## config.mk

```make
export PLATFORM = ihp-sg13g2
export DESIGN_NAME = addr_reg_file_p
export DESIGN_NICKNAME = d
export VERILOG_FILES = /design/src/rtl/arf_pkg.sv /design/src/rtl/addr_reg.sv /design/src/rtl/addr_reg_file_p.sv
export SDC_FILE = /design/constraint.sdc
export NUM_CORES = 1
export LEC_CHECK = 0
export ABC_AREA = 0
export BUFFER_PORTS_ARGS = -buffer_cell sg13g2_buf_4
export CAP_MARGIN = 20
export CORE_MARGIN = 20
export CORE_UTILIZATION = 25
export CTS_CLUSTER_DIAMETER = 200
export DETAILED_ROUTE_END_ITERATION = 8
export SLEW_MARGIN = 30
export SYNTH_ARGS = -nofsm -noshare
export SYNTH_HDL_FRONTEND = slang
export SYNTH_HIERARCHICAL = 1
export SYNTH_SLANG_ARGS = --single-unit
```

## constraint.sdc

```tcl
create_clock -name Clock -period 2.1 [get_ports Clock]
set_clock_uncertainty 0.1 [all_clocks]
set_input_delay 0.315 -clock Clock [delete_from_list [all_inputs] [get_ports Clock]]
set_output_delay 0.315 -clock Clock [all_outputs]
set_load 0.01 [all_outputs]
```

## src/rtl/arf_pkg.sv

```systemverilog
`default_nettype none
// +--------------------------------------------------------------------+
// | arf_pkg : shared FunSel encoding and select-width helper           |
// | Rev 1.0                                                            |
// +--------------------------------------------------------------------+
package arf_pkg;

  typedef enum logic [1:0] {
    ARF_DEC  = 2'b00,
    ARF_INC  = 2'b01,
    ARF_LOAD = 2'b10,
    ARF_CLR  = 2'b11
  } arf_fun_e;

  function automatic int arf_sel_w(input int num_regs);
    return (num_regs <= 2) ? 1 : $clog2(num_regs);
  endfunction

endpackage
`default_nettype wire

```

## src/rtl/addr_reg.sv

```systemverilog
`default_nettype none
// +--------------------------------------------------------------------+
// | addr_reg : one address register, dec/inc/load/clear, wrap pulse    |
// | Rev 1.0                                                            |
// +--------------------------------------------------------------------+
module addr_reg
  import arf_pkg::*;
#(
  parameter int               WIDTH   = 16,
  parameter logic [WIDTH-1:0] STEP    = WIDTH'(1),
  parameter logic [WIDTH-1:0] RST_VAL = '0
) (
  input  logic             Clock,
  input  logic             ResetN,
  input  logic             E,
  input  logic [1:0]       FunSel,
  input  logic [WIDTH-1:0] I,
  output logic [WIDTH-1:0] Q,
  output logic             Wrap
);

  logic [WIDTH-1:0] q_q;
  logic [WIDTH-1:0] q_d;
  logic [WIDTH:0]   sum;
  logic [WIDTH:0]   diff;

  // Wrap is combinational so the owner's sticky flag lands on the same edge.
  always_comb begin
    sum  = {1'b0, q_q} + {1'b0, STEP};
    diff = {1'b0, q_q} - {1'b0, STEP};
    q_d  = q_q;
    Wrap = 1'b0;
    if (E) begin
      case (FunSel)
        ARF_DEC: begin
          q_d  = diff[WIDTH-1:0];
          Wrap = diff[WIDTH];
        end
        ARF_INC: begin
          q_d  = sum[WIDTH-1:0];
          Wrap = sum[WIDTH];
        end
        ARF_LOAD: q_d = I;
        default:  q_d = '0;
      endcase
    end
  end

  always_ff @(posedge Clock or negedge ResetN) begin
    if (!ResetN) begin
      q_q <= RST_VAL;
    end else begin
      q_q <= q_d;
    end
  end

  assign Q = q_q;

endmodule
`default_nettype wire

```

## src/rtl/addr_reg_file_p.sv

```systemverilog
`default_nettype none
// +--------------------------------------------------------------------+
// | addr_reg_file_p : address register file, two read ports, wrap flags|
// | Optional SP bounds guard: ARF_STACK_GUARD_EN            Rev 1.0    |
// +--------------------------------------------------------------------+
module addr_reg_file_p
  import arf_pkg::*;
#(
  parameter int               NUM_REGS = 3,
  parameter int               WIDTH    = 16,
  parameter logic [WIDTH-1:0] STEP     = WIDTH'(1),
  parameter logic [WIDTH-1:0] RST_VAL  = '0,
  parameter int               SP_IDX   = 1,
  parameter logic [WIDTH-1:0] STACK_LO = '0,
  parameter logic [WIDTH-1:0] STACK_HI = '1,
  parameter int               SEL_W    = arf_sel_w(NUM_REGS)
) (
  input  logic                Clock,
  input  logic                ResetN,
  input  logic [WIDTH-1:0]    I,
  input  logic [NUM_REGS-1:0] RegSel,
  input  logic [1:0]          FunSel,
  input  logic                FlagClr,
  input  logic [SEL_W-1:0]    OutCSel,
  input  logic [SEL_W-1:0]    OutDSel,
  output logic [WIDTH-1:0]    OutC,
  output logic [WIDTH-1:0]    OutD,
  output logic [NUM_REGS-1:0] WrapFlags,
  output logic                StackErr
);

  logic [NUM_REGS-1:0][WIDTH-1:0] reg_q;
  logic [NUM_REGS-1:0]            reg_en;
  logic [NUM_REGS-1:0]            wrap_pulse;
  logic                           stack_err_set;

  logic [NUM_REGS-1:0] wrap_flags_q;
  logic [NUM_REGS-1:0] wrap_flags_d;
  logic                stack_err_q;
  logic                stack_err_d;

`ifdef ARF_STACK_GUARD_EN
  logic [WIDTH:0] sp_sum;
  logic [WIDTH:0] sp_diff;
  logic           sp_block;

  // A blocked SP update suppresses the enable, so the register never wraps.
  always_comb begin
    sp_sum   = {1'b0, reg_q[SP_IDX]} + {1'b0, STEP};
    sp_diff  = {1'b0, reg_q[SP_IDX]} - {1'b0, STEP};
    sp_block = 1'b0;
    if (RegSel[SP_IDX]) begin
      if (FunSel == ARF_INC) begin
        sp_block = sp_sum[WIDTH] || (sp_sum[WIDTH-1:0] > STACK_HI);
      end else if (FunSel == ARF_DEC) begin
        sp_block = sp_diff[WIDTH] || (sp_diff[WIDTH-1:0] < STACK_LO);
      end
    end
    reg_en         = RegSel;
    reg_en[SP_IDX] = RegSel[SP_IDX] & ~sp_block;
  end

  assign stack_err_set = sp_block;
`else
  logic unused_stack_cfg;
  assign unused_stack_cfg = ^{STACK_LO, STACK_HI};
  assign reg_en           = RegSel;
  assign stack_err_set    = 1'b0;
`endif

  for (genvar k = 0; k < NUM_REGS; k++) begin : g_reg
    addr_reg #(
      .WIDTH   (WIDTH),
      .STEP    (STEP),
      .RST_VAL (RST_VAL)
    ) u_reg (
      .Clock  (Clock),
      .ResetN (ResetN),
      .E      (reg_en[k]),
      .FunSel (FunSel),
      .I      (I),
      .Q      (reg_q[k]),
      .Wrap   (wrap_pulse[k])
    );
  end

  // Set beats clear when both happen on the same edge.
  always_comb begin
    wrap_flags_d = (FlagClr ? '0 : wrap_flags_q) | wrap_pulse;
    stack_err_d  = (stack_err_q & ~FlagClr) | stack_err_set;
  end

  always_ff @(posedge Clock or negedge ResetN) begin
    if (!ResetN) begin
      wrap_flags_q <= '0;
      stack_err_q  <= 1'b0;
    end else begin
      wrap_flags_q <= wrap_flags_d;
      stack_err_q  <= stack_err_d;
    end
  end

  // Out-of-range selects fall through to the last register.
  always_comb begin
    OutC = reg_q[NUM_REGS-1];
    OutD = reg_q[NUM_REGS-1];
    for (int k = 0; k < NUM_REGS; k++) begin
      if (OutCSel == SEL_W'(k)) OutC = reg_q[k];
      if (OutDSel == SEL_W'(k)) OutD = reg_q[k];
    end
  end

  assign WrapFlags = wrap_flags_q;
  assign StackErr  = stack_err_q;

endmodule
`default_nettype wire

```

==> results.json, run 1 <==
{
  "status": "complete, no violations",
  "timing.setup.tns_ns": 0,
  "port_buffers": 63,
  "worstMarginPinSlew_ns": 0.416,
  "overflow": 0,
  "post-route-util": 0.281,
  "drtIter0Drc": 449,
  "clk_pin_slew_worst_paths_ns": 0.03,
  "core-area_mm2": 0.0376,
  "start_util": 0.254,
  "diodes": 0,
  "post-route-period-util": 0.741,
  "die-area_mm2": 0.0554,
  "hpwl_um": 20500,
  "drive_gt1_frac": 0.140,
  "antenna_found_initial": 0,
  "syn-instance-count": 672,
  "insertion_delay_ns": 0.18,
  "dr.pass1.iters": 7,
  "io_pins": 64,
  "tap_cells": 0,
  "wire_per_inst_um": 32.4,
  "crit_fanout": 7,
  "syn-num-nets": 700,
  "grt_max_degree": 9,
  "crit_required_ns": 2.07,
  "floorplan.rows": 51,
  "synth_seq_cells": 52,
  "leakagePower_nw": 1730,
  "antenna_left": 0,
  "cap_violations": 0,
  "synthTopCellsByArea": "dfrbpq_1 (27%), mux2_1 (11%), o21ai_1 (8.5%)",
  "cts_made_buffers": 9,
  "min_path_type": "in2reg",
  "finalHoldViolations": 0,
  "power.density_mw_per_mm2": 322,
  "post-cts-setup-buffer-count": 0,
  "track_usage": 0.0601,
  "yosysTopAreaCell": "dfrbpq_1",
  "clock_path_buffers": 2,
  "die_w_um": 235,
  "period_minus_slack_ns": 1.56,
  "yosys.area.top_type_share": 0.267,
  "yosys_warnings": 6,
  "yosysMostFrequentCell": "o21ai_1",
  "synthTopCellsByCount": "o21ai_1 (90), mux2_1 (58), dfrbpq_1 (52)",
  "ir_drop_mv": 6.78,
  "synth.distinct_cells": 37,
  "synth_flop_cell": "dfrbpq_1",
  "clock-sinks": 52,
  "grt_pass1_wl_um": 37900,
  "relSlewSlack": 0.834,
  "ys_seq_area_frac": 0.267,
  "slew_viol_final": 0,
  "cts_tree": "built",
  "cts.htree.levels": 3,
  "fmax_ghz": 0.643,
  "die_y_um": 235,
  "path_class": "reg2reg",
  "via_count": 5557,
  "crit_path_end_kind": "register",
  "cts-resized-gates": 0,
  "rsz0062_at_grt": "false",
  "drc": 0,
  "drv_fanout": 0,
  "via_per_inst": 7.15,
  "nNetsFinal": 803,
  "netlist_area_mm2": 0.00955,
  "gp_congestion": 0.480,
  "setup_viol": 0,
  "wl_um": 25200,
  "grt_pass1_vias": 5308,
  "postCtsHoldBufs": 0,
  "root_buffer": "buf_8",
  "syn_to_final_growth_pct": 10.6,
  "crit_arrival_ns": 1.52,
  "avgSynthCellArea_um2": 14.2,
  "worst_setup_path_start_kind": "register"
}
[metal layers]
| layer | GRT usage | vias up | wire [um] |
|---|---|---|---|
| Metal5 | 0.000188 | - | 49 |
| Metal4 | 0.00182 | 8 | 1470 |
| Metal3 | 0.0915 | 243 | 11200 |
| Metal2 | 0.154 | 2595 | 12500 |
| Metal1 | - | 2711 | - |
[worst paths after layout]
kind / startpoint / end / slack (ns) / cells after the start
min in group asynchronous: ResetN / g_reg[0].u_reg/Q[2]$_DFFE_PN0P_ / 0.24 / 1
worst max-delay path: g_reg[1].u_reg/Q[2]$_DFFE_PN0P_ / g_reg[1].u_reg/Q[10]$_DFFE_PN0P_ / 0.54 / 6
worst max register to register: g_reg[1].u_reg/Q[2]$_DFFE_PN0P_ / g_reg[1].u_reg/Q[10]$_DFFE_PN0P_ / 0.54 / 6
max in group asynchronous: ResetN / g_reg[2].u_reg/Q[7]$_DFFE_PN0P_ / 1.10 / 3
worst min register to register: StackErr$_DFF_PN0_ / StackErr$_DFF_PN0_ / 0.17 / 1
worst min-delay path: FlagClr / StackErr$_DFF_PN0_ / 0.16 / 2
[sequential cells by signal (all words and copies together) (netlist names)]
name,cells
g.u_reg/Q,48
WrapFlags,3
StackErr,1
[area by class of cell]
cell class	count	area [um^2]
Fill cell	2596	27000
Multi-Input combinational cell	533	6090
Sequential cell	52	2550
Timing Repair Buffer	145	1510
Clock buffer	9	212
Inverter	34	185
Clock inverter	4	21.8
[worst max-delay path, stage by stage (launching register included)]
cell and delay, ns:
dfrbpq_1 0.20, buf_1 0.16, nand4_1 0.34, nor2_2 0.23
and4_1 0.21, mux2_1 0.16, nand3b_1 0.04
[where the power goes]
part / total [W] / switching, W / internal (W)
Combinational: 0.00113 / 0.000593 / 0.000537
Clock: 0.000590 / 0.000267 / 0.000322
Sequential: 0.00169 / 0.000152 / 0.00153
Total: 0.00341 / 0.00101 / 0.00239
[metrics by stage]
stage | total power (W) | instance area [um^2] | hold slack, ns | worst slack, ns | instances
final | 0.00341 | 10600 | 0.163 | 0.544 | 777
after global placement | 0.00280 | 10300 | 0.166 | 0.536 | 764
after global routing | 0.00358 | 10600 | 0.143 | 0.452 | 777
after detailed placement | 0.00282 | 10300 | 0.168 | 0.504 | 764
after floorplan | 0.00244 | 9550 | 0.180 | 0.807 | 672
after CTS | 0.00341 | 10600 | 0.147 | 0.585 | 777
[cell usage in the layout, fill, tap and decap left out, types with 12 or more instances in the layout]
master / count
nand4_1: 21
mux2_2: 12
o21ai_1: 90
mux2_1: 58
nor3_1: 18
nand2_1: 30
nand3_1: 39
nor4_1: 15
nand3b_1: 12
inv_1: 38
a22oi_1: 33
xnor2_1: 18
a21oi_1: 30
buf_1: 81
xor2_1: 12
nor2_1: 39
buf_4: 63
dfrbpq_1: 52
or3_1: 12
a21o_1: 18
[cell families (layout without fill, tap and decap cells)]
group,after synthesis,after routing,share of synthesized area
AOI/OAI and AO/OA,177,177,0.185
and+or+nand+nor,256,256,0.272
muxes,70,70,0.135
DFF,52,52,0.267
buffers and inverters,87,192,0.0963
xor gates and xnor gates,30,30,0.0456
Power figures use the tool's default switching activity.
==> run 2: changes to the inputs <==
--- a/config.mk
+++ b/config.mk
@@ -5,7 +5,7 @@
 export SDC_FILE = /design/constraint.sdc
 export NUM_CORES = 1
 export LEC_CHECK = 0
-export ABC_AREA = 0
+export ABC_AREA = 1
 export BUFFER_PORTS_ARGS = -buffer_cell sg13g2_buf_4
 export CAP_MARGIN = 20
 export CORE_MARGIN = 20
==> constraint.sdc (replaced) <==
create_clock -name Clock -period 1.6 [get_ports Clock]
set_clock_uncertainty 0.1 [all_clocks]
set_input_delay 0.24 -clock Clock [delete_from_list [all_inputs] [get_ports Clock]]
set_output_delay 0.24 -clock Clock [all_outputs]
set_load 0.01 [all_outputs]
==> run 2 against run 1 <==
Net effect: the flow now finishes with violations (negative setup slack); critical path depth up 6; total power up 14%; area after synthesis down 11%; clock-buffer cell count unchanged; clock power up 34%; sequential power up 22%; die area down 9.3%; first-iteration DRC count down 31%; register-to-register slack worse by 0.61 ns; via count up 5.0%.
==> results.json, run 2 <==
{
  "fill_cells": 2311,
  "root_buffer": "buf_8",
  "via_per_inst": 6.33,
  "min_path_type": "in2reg",
  "overflow": 0,
  "post-route-period-util": 1.04,
  "busiest_layer": "Metal2",
  "path_class": "reg2reg",
  "clk_pin_slew_worst_paths_ns": 0.04,
  "rsz0062_at_grt": "true",
  "synthTopCellsByCount": "nand2_1 (122), nand3_1 (100), inv_1 (76)",
  "wl_um": 24900,
  "syn-instance-count": 732,
  "die_w_um": 224,
  "use_metal3": 0.0973,
  "die_y_um": 224,
  "post-route-util": 0.314,
  "cts_made_buffers": 9,
  "grt_pass1_vias": 5528,
  "period_minus_slack_ns": 1.66,
  "sw_frac_of_total": 0.287,
  "drive_gt1_frac": 0.167,
  "cts_tree": "built",
  "track_usage": 0.0647,
  "synth.distinct_cells": 27,
  "power_switching_w": 0.00111,
  "p_total_w": 0.00388,
  "ys_seq_area_frac": 0.300,
  "drtIter0Drc": 309,
  "clock_path_buffers": 2,
  "cts.htree.levels": 3,
  "start_util": 0.254,
  "synth_seq_cells": 52,
  "timing.final.ws_setup_ns": -0.0618,
  "fmax_ghz": 0.602,
  "avgSynthCellArea_um2": 11.6,
  "intPower_w": 0.00276,
  "via_count": 5833,
  "antenna_left": 0,
  "slew_viol_final": 0,
  "nNetsFinal": 948,
  "crit_arrival_ns": 1.63,
  "final_common_cell": "buf_1",
  "drc": 0,
  "ir_drop_mv": 13.2,
  "metal4_usage": 0.00426,
  "dr.pass1.iters": 4,
  "yosysTopAreaCell": "dfrbpq_1",
  "final_cell_mix": "buf_1 (123), nand2_1 (118), nand3_1 (100)",
  "worst_setup_path_start_kind": "register",
  "violations": "negative setup slack",
  "finalHoldViolations": 0,
  "io_pins": 64,
  "yosysMostFrequentCell": "nand2_1",
  "yosys.area.top_type_share": 0.300,
  "diodes": 0,
  "tap_cells": 0,
  "use_metal2": 0.165,
  "clock-sinks": 52,
  "floorplan.rows": 48,
  "status": "finished, violations left",
  "cap_violations": 0,
  "insertion_delay_ns": 0.18,
  "clkPwrFrac": 0.204,
  "crit_fanout": 4,
  "setup_viol": 7,
  "wire_per_inst_um": 27.0,
  "netlist_area_mm2": 0.00849,
  "yosys_warnings": 6,
  "antenna_found_initial": 0,
  "timing.setup.tns_ns": -0.172,
  "core-area_mm2": 0.0334,
  "power.density_mw_per_mm2": 370,
  "leakagePower_nw": 1470,
  "worstMarginPinSlew_ns": 0.272,
  "relSlewSlack": 0.891,
  "gp_congestion": 0.511,
  "grt_max_degree": 9,
  "crit_path_end_kind": "register",
  "drv_fanout": 0,
  "port_buffers": 63,
  "hpwl_um": 20400,
  "crit_required_ns": 1.57,
  "combPwrFrac": 0.264,
  "die-area_mm2": 0.0503,
  "largest_register_ffs": 48,
  "grt_pass1_wl_um": 37200,
  "seq_power_share": 0.532,
  "syn-num-nets": 760,
  "syn_to_final_growth_pct": 23.3,
  "place_ws_ns": 0.00749,
  "synthTopCellsByArea": "dfrbpq_1 (30%), nand3_1 (11%), nand2_1 (10%)",
  "synth_flop_cell": "dfrbpq_1"
}
## run 2: cell types whose count changed after synthesis, sizes merged, moves of 15 or more
cell / delta
xnor2: -15
o21ai: -60
inv: +50
a21o: -15
nor3: +24
nor2: +41
nor2b: +15
nand3: +61
mux2: -70
buf: -29
a21oi: +42
nand2: +94
## run 2: kinds of logic (layout without fill, tap and decap cells)
family / after synthesis / after routing / share of synthesized area
and+or+nand+nor: 431 / 431 / 0.447
AOI/OAI and AO/OA: 138 / 138 / 0.160
buffers and inverters: 108 / 298 / 0.0881
DFF: 52 / 52 / 0.300
xor gates and xnor gates: 3 / 3 / 0.00513
## run 2: critical path: stages (launching register included)
cell	delay (ns)
dfrbpq_2	0.20
nand2_2	0.07
nor3_2	0.14
nand4_1	0.19
nor3_2	0.13
nand4_1	0.18
nor3_2	0.14
buf_2	0.11
inv_2	0.04
nand2_2	0.03
nand3_1	0.07
nor2b_2	0.10
nor2_2	0.04
## run 2: final timing paths
path	slack, ns	start	cells after the start	end
worst max-delay path	-0.06	g_reg[1].u_reg/Q[1]$_DFFE_PN0P_	12	g_reg[1].u_reg/Q[14]$_DFFE_PN0P_
worst min-delay path	0.08	FlagClr	2	StackErr$_DFF_PN0_
worst max register to register	-0.06	g_reg[1].u_reg/Q[1]$_DFFE_PN0P_	12	g_reg[1].u_reg/Q[14]$_DFFE_PN0P_
worst min register to register	0.18	StackErr$_DFF_PN0_	1	StackErr$_DFF_PN0_
max in group asynchronous	0.75	ResetN	3	g_reg[0].u_reg/Q[9]$_DFFE_PN0P_
min in group asynchronous	0.19	ResetN	1	g_reg[2].u_reg/Q[12]$_DFFE_PN0P_
## run 2: area by class of cell
class / instances / area (um^2) / area share
sequential: 52 / 2560 / 0.245
clock inverter: 4 / 21.8 / 0.00208
multi-input combinational: 572 / 5250 / 0.501
timing repair buffer: 201 / 1940 / 0.186
inverter: 84 / 479 / 0.0458
clock buffer: 9 / 212 / 0.0203
## run 2: repair_timing
item / in CTS / in global routing
hold buffers: 0 / 0
gates resized for setup: 2 / 29
endpoints found under the hold margin: 0 / 0
setup buffers: 1 / 27
setup endpoints to repair: 1 / 20
pin swaps: 2 / 21
gates cloned: 0 / 0
## run 2: routing by layer
layer   up-vias  part of all wire  wire length, um
Metal1     2916                 -                -
Metal5        -                 0                0
Metal3      225              0.43            10600
Metal2     2692              0.50            12500
Metal4        0             0.072             1780
## run 2: metrics by stage
step	cell area, um^2	cells	hold slack, ns
after floorplan	8490	732	0.180
after global placement	9940	881	0.171
after detailed placement	9940	881	0.176
after CTS	10200	895	0.0590
after global routing	10500	922	0.0541
final	10500	922	0.0804
## run 2: power groups by stage
stage / clock [W] / sequential [W] / combinational, W
final: 0.000790 / 0.00206 / 0.00102
after global routing: 0.000853 / 0.00208 / 0.00114
after CTS: 0.000805 / 0.00206 / 0.000997
after detailed placement: 0 / 0.00207 / 0.000993
after global placement: 0 / 0.00207 / 0.000988
after floorplan: 0 / 0.00205 / 0.000531
==> run 3: changes to the inputs <==
--- a/config.mk
+++ b/config.mk
@@ -8,10 +8,14 @@
 export ABC_AREA = 1
 export BUFFER_PORTS_ARGS = -buffer_cell sg13g2_buf_4
 export CAP_MARGIN = 20
+export CELL_PAD_IN_SITES_DETAIL_PLACEMENT = 1
+export CELL_PAD_IN_SITES_GLOBAL_PLACEMENT = 1
 export CORE_MARGIN = 20
 export CORE_UTILIZATION = 25
 export CTS_CLUSTER_DIAMETER = 200
 export DETAILED_ROUTE_END_ITERATION = 8
+export PLACE_DENSITY_LB_ADDON = 0.1
+export REMOVE_ABC_BUFFERS = 1
 export SLEW_MARGIN = 30
 export SYNTH_ARGS = -nofsm -noshare
 export SYNTH_HDL_FRONTEND = slang
==> run 3 against run 2 <==
Net effect: the flow still finishes with violations (negative setup slack); first-iteration DRC count fell by 25%; total power rose by 1.6%; setup slack gained 0.037 ns; core utilization increased by 0.89 points; maximum frequency increased by 2.3%; clock-buffer cell count unchanged; critical path type unchanged.
==> results.json, run 3 (synthesis results as in run 2) <==
{
  "status": "finished, violations left",
  "violations": "negative setup slack",
  "antenna_left": 0,
  "combPwrFrac": 0.273,
  "insertion_delay_ns": 0.19,
  "rsz0062_at_grt": "true",
  "overflow": 0,
  "intPower_w": 0.00278,
  "via_count": 5780,
  "post-route-period-util": 1.02,
  "cp_slowest_stage_delay_ns": 0.19,
  "final_common_cell": "buf_1",
  "period_minus_slack_ns": 1.63,
  "r2r.worst_path.cells": 12,
  "floorplan.rows": 48,
  "min_path_type": "in2reg",
  "dp.cells": 898,
  "route.metal3.wl_um": 12200,
  "grt_pass1_wl_um": 42200,
  "power_switching_w": 0.00115,
  "cts.htree.levels": 3,
  "drc": 0,
  "crit_required_ns": 1.56,
  "tap_cells": 0,
  "dr_wl_metal4_um": 428,
  "die-area_mm2": 0.0503,
  "dr.pass1.iters": 4,
  "via_per_inst": 6.08,
  "rr_startpoint": "g_reg[1].u_reg/Q[0]$_DFFE_PN0P_",
  "grt_max_degree": 9,
  "antenna_found_initial": 0,
  "fmax_ghz": 0.615,
  "wl_um": 28000,
  "cap_violations": 0,
  "diodes": 0,
  "crit_fanout": 4,
  "cts_made_buffers": 9,
  "worstMarginPinSlew_ns": 0.275,
  "clock_path_buffers": 2,
  "hpwl_um": 22800,
  "holdWs_ns": 0.0876,
  "holdPathEnd": "StackErr$_DFF_PN0_",
  "wire_per_inst_um": 29.5,
  "track_usage": 0.0732,
  "cts_tree": "built",
  "crit_path_end_kind": "register",
  "postCtsHoldBufs": 0,
  "drive_gt1_frac": 0.185,
  "crit_arrival_ns": 1.58,
  "finalHoldViolations": 0,
  "leakagePower_nw": 1360,
  "worst_setup_path_start_kind": "register",
  "port_buffers": 63,
  "power.density_mw_per_mm2": 366,
  "worst_r2r_endpoint": "g_reg[1].u_reg/Q[13]$_DFFE_PN0P_",
  "root_buffer": "buf_8",
  "relSlewSlack": 0.890,
  "rrSetupSlack_ns": -0.03,
  "ir_drop_mv": 8.50,
  "core-area_mm2": 0.0334,
  "finalNonFillerCells": 950,
  "grt_pass1_vias": 5990,
  "slew_viol_final": 0,
  "io_pins": 64,
  "path_class": "reg2reg",
  "largest_register_ffs": 48,
  "final_cell_mix": "buf_1 (144), nand2_1 (114), nand3_1 (100)",
  "clkPwrFrac": 0.204,
  "drtIter0Drc": 233,
  "syn_to_final_growth_pct": 26.7,
  "drv_fanout": 0,
  "path_cells": "nor2_2 -> nand4_1 -> buf_2 -> buf_8 -> nor3_2 -> nand4_1 -> nor3_2 -> nand3_1 -> buf_2 -> a21oi_2 -> nor2b_2 -> a22oi_1",
  "timing.final.ws_setup_ns": -0.0250,
  "gp_congestion": 0.502,
  "sw_frac_of_total": 0.292,
  "clock-sinks": 52,
  "die_y_um": 224,
  "wl_metal2_um": 15400,
  "min-delay-start": "FlagClr",
  "nNetsFinal": 976,
  "crit_slowest_cell": "dfrbpq_2",
  "clk_pin_slew_worst_paths_ns": 0.04,
  "holdPathStages": 2,
  "seq_power_share": 0.523,
  "die_w_um": 224,
  "start_util": 0.254,
  "setup_viol": 4
}
run 3: cell types whose count changed in the layout (fill, tap and decap cells not counted), moves of 4 or more:
| cell | change |
|---|---|
| buf_1 | +21 |
| buf_2 | +4 |
| nand2_1 | -4 |
| nand2_2 | +4 |
run 3: through the flow:
stage / power, W / worst slack (ns) / TNS [ns] / utilization / area [um^2]
detailed placement: 0.00311 / -0.0304 / -0.0787 / 0.302 / 10100
global route: 0.00417 / -0.147 / -1.71 / 0.323 / 10800
floorplan: 0.00255 / -0.0128 / -0.0374 / - / 8210
CTS: 0.00395 / 0.00688 / 0 / 0.315 / 10500
finish: 0.00394 / -0.0250 / -0.0425 / 0.323 / 10800
global placement: 0.00308 / 0.00266 / 0 / 0.302 / 10100
run 3: layout make-up:
class | instances | area (um^2)
Fill cell | 2619 | 22600
Inverter | 84 | 479
Clock inverter | 4 | 21.8
Multi-Input combinational cell | 572 | 5290
Timing Repair Buffer | 229 | 2180
Clock buffer | 9 | 212
Sequential cell | 52 | 2570
run 3: metal layers:
metal | up-vias | track usage | share of wire
Metal1 | 2987 | - | -
Metal2 | 2716 | 0.183 | 0.55
Metal3 | 77 | 0.116 | 0.43
Metal4 | 0 | 0.000782 | 0.015
Metal5 | - | 0 | 0
run 3: worst max-delay path, delay by kind of cell (launching register included):
kind	cells	cell delay (ns)
flip-flops	1	0.19
AO/OA/AOI/OAI	2	0.12
AND/OR/NAND/NOR	7	0.74
buffers and inverters	3	0.33
run 3: worst max path at each step:
stage / slack [ns] / end / startpoint
after floorplan: -0.01 / WrapFlags[1]$_DFF_PN0_ / g_reg[1].u_reg/Q[1]$_DFFE_PN0P_
after global placement: 0.003 / WrapFlags[0]$_DFF_PN0_ / g_reg[0].u_reg/Q[1]$_DFFE_PN0P_
after detailed placement: -0.03 / WrapFlags[2]$_DFF_PN0_ / g_reg[2].u_reg/Q[1]$_DFFE_PN0P_
after CTS: 0.007 / g_reg[2].u_reg/Q[14]$_DFFE_PN0P_ / g_reg[2].u_reg/Q[0]$_DFFE_PN0P_
after global routing: -0.15 / g_reg[1].u_reg/Q[14]$_DFFE_PN0P_ / g_reg[1].u_reg/Q[1]$_DFFE_PN0P_
final: -0.03 / g_reg[1].u_reg/Q[13]$_DFFE_PN0P_ / g_reg[1].u_reg/Q[0]$_DFFE_PN0P_
run 3: repair_timing:
item,in CTS,in global routing
setup endpoints to repair,7,24
setup buffers,24,22
gates resized for setup,11,35
pin swaps,3,16
run 3: power groups by stage:
stage	Clock [W]	Combinational (W)	Sequential [W]
2_1_floorplan	0	0.000497	0.00205
3_3_place_gp	0	0.00102	0.00206
3_5_place_dp	0	0.00104	0.00207
4_1_cts	0.000835	0.00106	0.00206
5_1_grt	0.000893	0.00120	0.00208
6_report	0.000802	0.00107	0.00206
